--- config.mk ---
export PLATFORM = asap7
export DESIGN_NAME = hazard_unit_mc
export DESIGN_NICKNAME = d
export VERILOG_FILES = /design/src/rtl/hazard_unit_mc.sv
export SDC_FILE = /design/constraint.sdc
export NUM_CORES = 1
export LEC_CHECK = 0
export ABC_CLOCK_PERIOD_IN_PS = 445
export BUFFER_PORTS_ARGS = -buffer_cell BUFx2_ASAP7_75t_R
export CAP_MARGIN = 20
export CORE_ASPECT_RATIO = 1.2
export CORE_MARGIN = 2
export CORE_UTILIZATION = 40
export CORNER = BC
export CTS_BUF_LIST = BUFx8_ASAP7_75t_R
export DETAILED_ROUTE_END_ITERATION = 7
export PLACE_DENSITY = 0.65
export SETUP_SLACK_MARGIN = 50.0
export SLEW_MARGIN = 10
export SYNTH_ARGS = -nofsm -noshare
export SYNTH_HDL_FRONTEND = slang
export SYNTH_SLANG_ARGS = --single-unit
--- constraint.sdc ---
# times in ps, capacitances in fF
create_clock -name clk -period 445 [get_ports clk]
set_input_delay 89 -clock clk [delete_from_list [all_inputs] [get_ports clk]]
set_output_delay 89 -clock clk [all_outputs]
set_load 2 [all_outputs]
--- src/rtl/hazard_unit_mc.sv ---
// Multi-cycle hazard unit: load-use bubbles, data-memory wait freeze with sticky timeout, E-stage forwarding.
// Optional perf counters (StallCount/FlushCount) are built when HAZARD_PERF_EN is defined.
module hazard_unit_mc #(
    parameter int REG_AW            = 5,
    parameter int LOAD_STALL_CYCLES = 1,
    parameter int MEM_TIMEOUT       = 255
) (
    input  logic              clk,
    input  logic              rst,
    input  logic [REG_AW-1:0] Rs1D,
    input  logic [REG_AW-1:0] Rs2D,
    input  logic [REG_AW-1:0] Rs1E,
    input  logic [REG_AW-1:0] Rs2E,
    input  logic [REG_AW-1:0] RdE,
    input  logic [1:0]        ResultSrcE,
    input  logic [1:0]        PCSrcE,
    input  logic [REG_AW-1:0] RdM,
    input  logic              RegWriteM,
    input  logic [1:0]        ResultSrcM,
    input  logic              MemReqM,
    input  logic              MemAckM,
    input  logic [REG_AW-1:0] RdW,
    input  logic              RegWriteW,
    output logic              StallF,
    output logic              StallD,
    output logic              StallE,
    output logic              StallM,
    output logic              FlushD,
    output logic              FlushE,
    output logic              FlushW,
    output logic [1:0]        ForwardAE,
    output logic [1:0]        ForwardBE,
`ifdef HAZARD_PERF_EN
    output logic [31:0]       StallCount,
    output logic [31:0]       FlushCount,
`endif
    output logic              MemTimeout
);

    localparam int             WCW     = $clog2(MEM_TIMEOUT + 1);
    localparam logic [3:0]     LD_INIT = 4'(LOAD_STALL_CYCLES - 1);
    localparam logic [WCW-1:0] WC_MAX  = WCW'(MEM_TIMEOUT);

    typedef enum logic [1:0] {RUN, LDSTALL, MEMWAIT} state_t;

    state_t         state_q, state_d, ret_q, ret_d, eff;
    logic [3:0]     cnt_q, cnt_d;
    logic [WCW-1:0] wcnt_q, wcnt_d;
    logic           tmo_q, tmo_d;
    logic           memwait, lw_haz, br_taken;

    // A load sitting in M has no data yet, so it never forwards.
    function automatic logic [1:0] fwd_sel(input logic [REG_AW-1:0] rs);
        if (rs == '0)                                         return 2'b00;
        if (RegWriteM && rs == RdM && ResultSrcM != 2'b01)    return 2'b10;
        if (RegWriteW && rs == RdW)                           return 2'b01;
        return 2'b00;
    endfunction

    assign ForwardAE = fwd_sel(Rs1E);
    assign ForwardBE = fwd_sel(Rs2E);

    assign memwait  = MemReqM && !MemAckM;
    assign lw_haz   = (ResultSrcE == 2'b01) && (RdE != '0) && ((Rs1D == RdE) || (Rs2D == RdE));
    assign br_taken = (PCSrcE == 2'b01) || (PCSrcE == 2'b10);

    // On the release cycle the held E instruction is re-evaluated as if in the saved state.
    assign eff = (state_q == MEMWAIT) ? ret_q : state_q;

    always_ff @(posedge clk or posedge rst) begin
        if (rst) begin
            state_q <= RUN;
            ret_q   <= RUN;
            cnt_q   <= '0;
            wcnt_q  <= '0;
            tmo_q   <= 1'b0;
        end else begin
            state_q <= state_d;
            ret_q   <= ret_d;
            cnt_q   <= cnt_d;
            wcnt_q  <= wcnt_d;
            tmo_q   <= tmo_d;
        end
    end

    always_comb begin
        state_d = state_q;
        ret_d   = ret_q;
        cnt_d   = cnt_q;
        wcnt_d  = '0;
        tmo_d   = tmo_q;
        if (memwait) begin
            state_d = MEMWAIT;
            if (state_q != MEMWAIT) ret_d = state_q;
            wcnt_d = (wcnt_q == WC_MAX) ? wcnt_q : wcnt_q + 1'b1;
            if (wcnt_d == WC_MAX) tmo_d = 1'b1;
        end else begin
            state_d = eff;
            case (eff)
                LDSTALL: begin
                    if (cnt_q <= 4'd1) begin
                        state_d = RUN;
                        cnt_d   = '0;
                    end else begin
                        cnt_d = cnt_q - 4'd1;
                    end
                end
                default: begin
                    if (lw_haz && LOAD_STALL_CYCLES > 1) begin
                        state_d = LDSTALL;
                        cnt_d   = LD_INIT;
                    end
                end
            endcase
        end
    end

    always_comb begin
        StallF = 1'b0;
        StallD = 1'b0;
        StallE = 1'b0;
        StallM = 1'b0;
        FlushD = 1'b0;
        FlushE = 1'b0;
        FlushW = 1'b0;
        if (memwait) begin
            StallF = 1'b1;
            StallD = 1'b1;
            StallE = 1'b1;
            StallM = 1'b1;
            FlushW = 1'b1;
        end else if (eff == LDSTALL || lw_haz) begin
            StallF = 1'b1;
            StallD = 1'b1;
            FlushE = 1'b1;
        end else if (br_taken) begin
            FlushD = 1'b1;
            FlushE = 1'b1;
        end
    end

    assign MemTimeout = tmo_q;

`ifdef HAZARD_PERF_EN
    logic [31:0] sc_q, fc_q;

    always_ff @(posedge clk or posedge rst) begin
        if (rst) begin
            sc_q <= '0;
            fc_q <= '0;
        end else begin
            if (StallF && sc_q != '1)             sc_q <= sc_q + 32'd1;
            if ((FlushD || FlushE) && fc_q != '1) fc_q <= fc_q + 32'd1;
        end
    end

    assign StallCount = sc_q;
    assign FlushCount = fc_q;
`endif

endmodule

# Word-level counts from Yosys, hierarchy flattened
# Cells that the tools add are included.
op_classes:
  addsub: 2
  multipliers: 0
  div_mod_pow: 0
  n_lt_le_gt_ge: 1
  eq_ne: 15
  shifts: 0
  n_mux: 39
  n_bitwise: 1
  n_reduce_logical: 19
op_table:
  columns: ["operator", "count"]
  rows:
  - ["$mux 2", 16]
  - ["$eq 5x5->1", 6]
  - ["$mux 1", 20]
  - ["$eq 8x8->1 const B", 2]
  - ["$mux 8", 2]
  - ["$logic_not 5->1", 2]
  - ["$logic_and 1x1->1", 9]
  - ["$add 8x1->8 const B", 1]
  - ["$eq 2x1->1 const B", 3]
  - ["$reduce_and 2->1", 3]
  - ["$reduce_bool 5->1", 1]
  - ["$eq 2x2->1 const B", 2]
  - ["$le 4x1->1 const B", 1]
  - ["$mux 4", 1]
  - ["$sub 4x1->4 const B", 1]
  - ["$logic_or 1x1->1", 3]
  - ["$ne 2x1->1 const B", 1]
  - ["$ne 2x2->1 const B", 1]
  - ["$logic_not 1->1", 1]
  - ["$not 1->1", 1]
word_totals:
  regBits: 17
  latch_bits: 0
  ram_bits: 0
  rom_bits: 0
  in_bits: 47
  out_inout_bits: 12
  wordCells: 82
  n_memories: 0

# Depth between registers and ports, before layout
logic_depth:
  word_depth: 10
  depth_mapped: 6
  ltp_nobuf: 5

# Least setup slack after synthesis
# Ideal clock, no wire load.
synth_path:
  kind: "input to output"
  from: "in Rs2D[2]"
  to: "out StallF"
  arrival_ps: 186.2
  required_ps: 356.0
  path_slack_ps: 169.8
  stages: 5
  path_buffers: 1
  cell_sequence: "XNOR2x2 -> AND5x1 -> OAI21x1 -> NAND2x1 -> BUFx2"
synth_between:
  elab_chain_len: 6
synth_rtl:
  columns: ["element", "line_no", "source"]
  rows:
  - ["start, declared", "11", "input logic [REG_AW-1:0] Rs2D,"]
  - ["$eq 5x5->1", "64", "assign lw_haz = (ResultSrcE == 2'b01) && (RdE != '0) && ((Rs1D == RdE) || (Rs2D == RdE));"]
  - ["$logic_or 1x1->1", "64", null]
  - ["$logic_and 1x1->1", "64", null]
  - ["$logic_or 1x1->1", "132", "end else if (eff == LDSTALL || lw_haz) begin"]
  - ["$mux 1 (2 in a row)", null, null]
  - ["end, declared", "24", "output logic StallF,"]
# No other way between the ends.

# Worst setup path in the final report
layout_path:
  from: "in RdE[1]"
  to: "out StallD"
layout_between:
  elab_chain_len: 6
  word_cells_on_any_way: 9
  cone_classes: "eq/ne (2); mux (2); reduce/logical (5)"
layout_rtl:
  columns: ["element", "line_no", "source"]
  rows:
  - ["start, declared", "14", "input logic [REG_AW-1:0] RdE,"]
  - ["$eq 5x5->1 or $reduce_bool 5->1 (tied branches)", "64", null]
  - ["$logic_or 1x1->1 or $logic_and 1x1->1 (tied branches)", "64", null]
  - ["$logic_and 1x1->1 (*)", "64", null]
  - ["$logic_or 1x1->1 (*)", "132", null]
  - ["$mux 1 (*)", "132", null]
  - ["$mux 1 (*)", "126", "if (memwait) begin"]
  - ["end, declared", "25", "output logic StallD,"]
# Mark *: on every way between the ends. The rest lies on a longest branch, timed or not.

==> summary.txt <==
Fin nets: 269
GP Congestion: 0.569
Routed wl M4: 67 um
Largest net degree at the start of global routing: 18
Post-synthesis compound-gate area fraction: 15.1%
Worst skew pair latency: 33 ps
TNS Setup: 0 ps
# Post-CTS Setup Buffers: 0
Unrepaired setup endpoints after global routing: false
First-pass GRT wire length: 730 um
Fin crit period: 289 ps
Lkg Pwr: 16.2 nW
Buffers added on ports: 58
Core Area: 49.4 um2
GRT busiest layer: M3
Post-synthesis simple-gate area fraction: 22.9%
Wire length on M2: 130 um
Number of global-route vias before repair: 1590
Register bit total from synthesis: 17
Clock Power Share: 37.6%
Post-synthesis adder-cell area fraction: 0%
Post_cts resized: 0
Worst Slack Setup Final: 156 ps
Peak VDD IR: 1490 uV
Largest family of logic cells by synthesized area: XOR/XNOR gates
M3 Use GR: 8.98%
Row count: 28
Reg clk slew, reported paths: 10 ps
CP endpoint kind: output pin
Fin. Hold Viols: 0
ANT cells: 0
Routed length per instance: 1.67 um
TritonCTS Buffers: 3
Crit start category: input port
Cells after synthesis: 150
DP HPWL: 417 um
Psw: 0.0000386 W
CTS Buffer Depth: 2
Synth Warn #: 1
DRC viols: 0
Register area share after synthesis: 30.5%
Register-to-register setup slack: 276 ps
Worst-Margin Slew: 101 ps
Clock sink count: 17
Vias: 1585
GRT Total Usage: 4.49%
Switching share of power: 28.5%
H-tree levels: 1
Critical Path Fanout Max: 3
Starting density of the core: 42.8%
Final period utilization: 64.9%
Hold-fix buffers at CTS: 0
M4 Usage GRT: 3.23%
CTS tree: done
Final setup viols: 0
Drt first pass iters: 4
Fraction of layout instances using a drive strength above 1: 50.2%
Chip width: 10.6 um
Worst hold-check path type: flip-flop to flip-flop
CP required: 356 ps
Wirelength, routed: 463 um
Status: finished clean
Clock Skew: 0.858 ps
Max_slew headroom: 68.3%
DIE AREA: 127 um2
Mean Syn Cell Area: 0.141 um2
# IOs: 59
Max Slew Vio Count: 0
Arr. time, crit path: 200 ps
DRT antenna net count: 0
F_max: 3460 MHz
Maxcap violations: 0
Cell Pwr Density: 4900 nW/um2
Pint: 0.0000969 W
Routed wl M3: 210 um
DRT iter0 DRCs: 12
Post-synthesis xor/xnor area fraction: 25.8%
Combinational cell fraction of total power: 33.3%
Distinct cells, synth: 27
GRT overflow: 0
Kind of critical path: input port to output pin
Die Ht: 12.0 um
Vias per inst: 5.72
Mapped cell area: 21.1 um2
Pre-CTS setup slack: 156 ps
Sequential Power Share: 29.2%
Syn-to-layout area delta: 30.8%
M2 GRT Util: 7.14%
Root Buffer: BUFx8
[stage by stage]
step	hold slack, ps	std cells	power (W)	cell area [um2]	util (%)
finish	43.2	277	0.000136	27.7	56.0
global route	44.4	277	0.000140	27.7	56.0
CTS	43.5	277	0.000136	27.7	56.0
detailed placement	43.3	273	0.0000858	27.1	54.8
global placement	43.2	273	0.0000857	27.1	54.8
floorplan	40.9	166	0.0000703	21.8	-
[power by group through the flow]
stage,Sequential (W),Clock (W),Combinational (W)
2_1_floorplan,0.0000400,0,0.0000303
3_3_place_gp,0.0000404,0,0.0000453
3_5_place_dp,0.0000404,0,0.0000454
4_1_cts,0.0000396,0.0000513,0.0000454
5_1_grt,0.0000396,0.0000528,0.0000471
6_report,0.0000396,0.0000509,0.0000451
[synthesized netlist by cell type, drive strengths merged]
| library cell | n | area share (%) |
|---|---|---|
| AND2 | 3 | 1.2 |
| AND3 | 8 | 3.3 |
| AND4 | 2 | 0.97 |
| AND5 | 2 | 1.1 |
| AO21 | 2 | 0.90 |
| AO22 | 2 | 1.2 |
| AOI21 | 6 | 3.3 |
| AOI22 | 1 | 0.69 |
| BUF | 7 | 3.0 |
| DFFASRHQN | 17 | 30 |
| INV | 12 | 2.6 |
| NAND2 | 7 | 3.2 |
| NOR2 | 12 | 5.0 |
| OA21 | 6 | 2.9 |
| OA211 | 3 | 1.7 |
| OAI21 | 8 | 4.4 |
| OR3 | 5 | 2.1 |
| OR4 | 8 | 3.9 |
| OR5 | 4 | 2.2 |
| TIEHI | 1 | 0.21 |
| XNOR2 | 17 | 13 |
| XOR2 | 17 | 13 |
[kinds of logic after synthesis]
group | count (synthesis)
AOI/OAI and AO/OA | 28
xor gates and xnor gates | 34
buffers and inverters | 19
DFF | 17
other | 1
and+or+nand+nor | 51
[sequential cells by signal, indices dropped and copies added, names as in the netlist]
name / cells
wcnt_q: 8
state_q: 2
cnt_q: 4
ret_q: 2
MemTimeout: 1
[area by class of cell]
type                    count  area [um2]
inverters                  12       0.539
flip-flops and latches     17        6.44
clock buffers               3       0.525
clock inverters             1      0.0583
well taps                  56        1.63
fillers                   280        21.7
multi-input cells         113        13.5
repair buffers             58        4.23
tie cells                  17       0.744
[path summary, 6_finish.rpt]
| check | start | depth (start not counted) | endpoint |
|---|---|---|---|
| worst min register to register | ret_q[1] | 1 | ret_q[1] |
| min in group asynchronous | rst | 2 | MemTimeout |
| worst min-delay path | ret_q[1] | 1 | ret_q[1] |
| max in group asynchronous | rst | 2 | wcnt_q[0] |
| worst max register to register | wcnt_q[0] | 4 | MemTimeout |
| worst max-delay path | RdE[1] | 6 | StallD |
[layout by cell type, fill, tap and decap left out, drive strengths merged]
cell and count:
AND2 3, OR4 8, DFFASRHQN 17, AO22 2
OAI21 8, AND4 2, OA211 3, INV 13
BUF 61, AND5 2, AND3 8, NAND2 7
XNOR2 17, OA21 6, NOR2 12, OR3 5
TIEHI 17, AOI21 6, XOR2 17, AO21 2
OR5 4, AOI22 1
[per-layer routing]
metal	vias up	share of wire (%)
M5	0	12
M4	35	14
M7	-	0
M3	84	45
M2	827	28
M6	0	0
M1	639	-
[worst max-delay path: stages]
cell,delay (ps)
BUFx2,14
XNOR2x2,21
AND5x1,31
OAI21x1,13
NAND2x1,14
BUFx2,17
(Power assumes the default switching activity.)
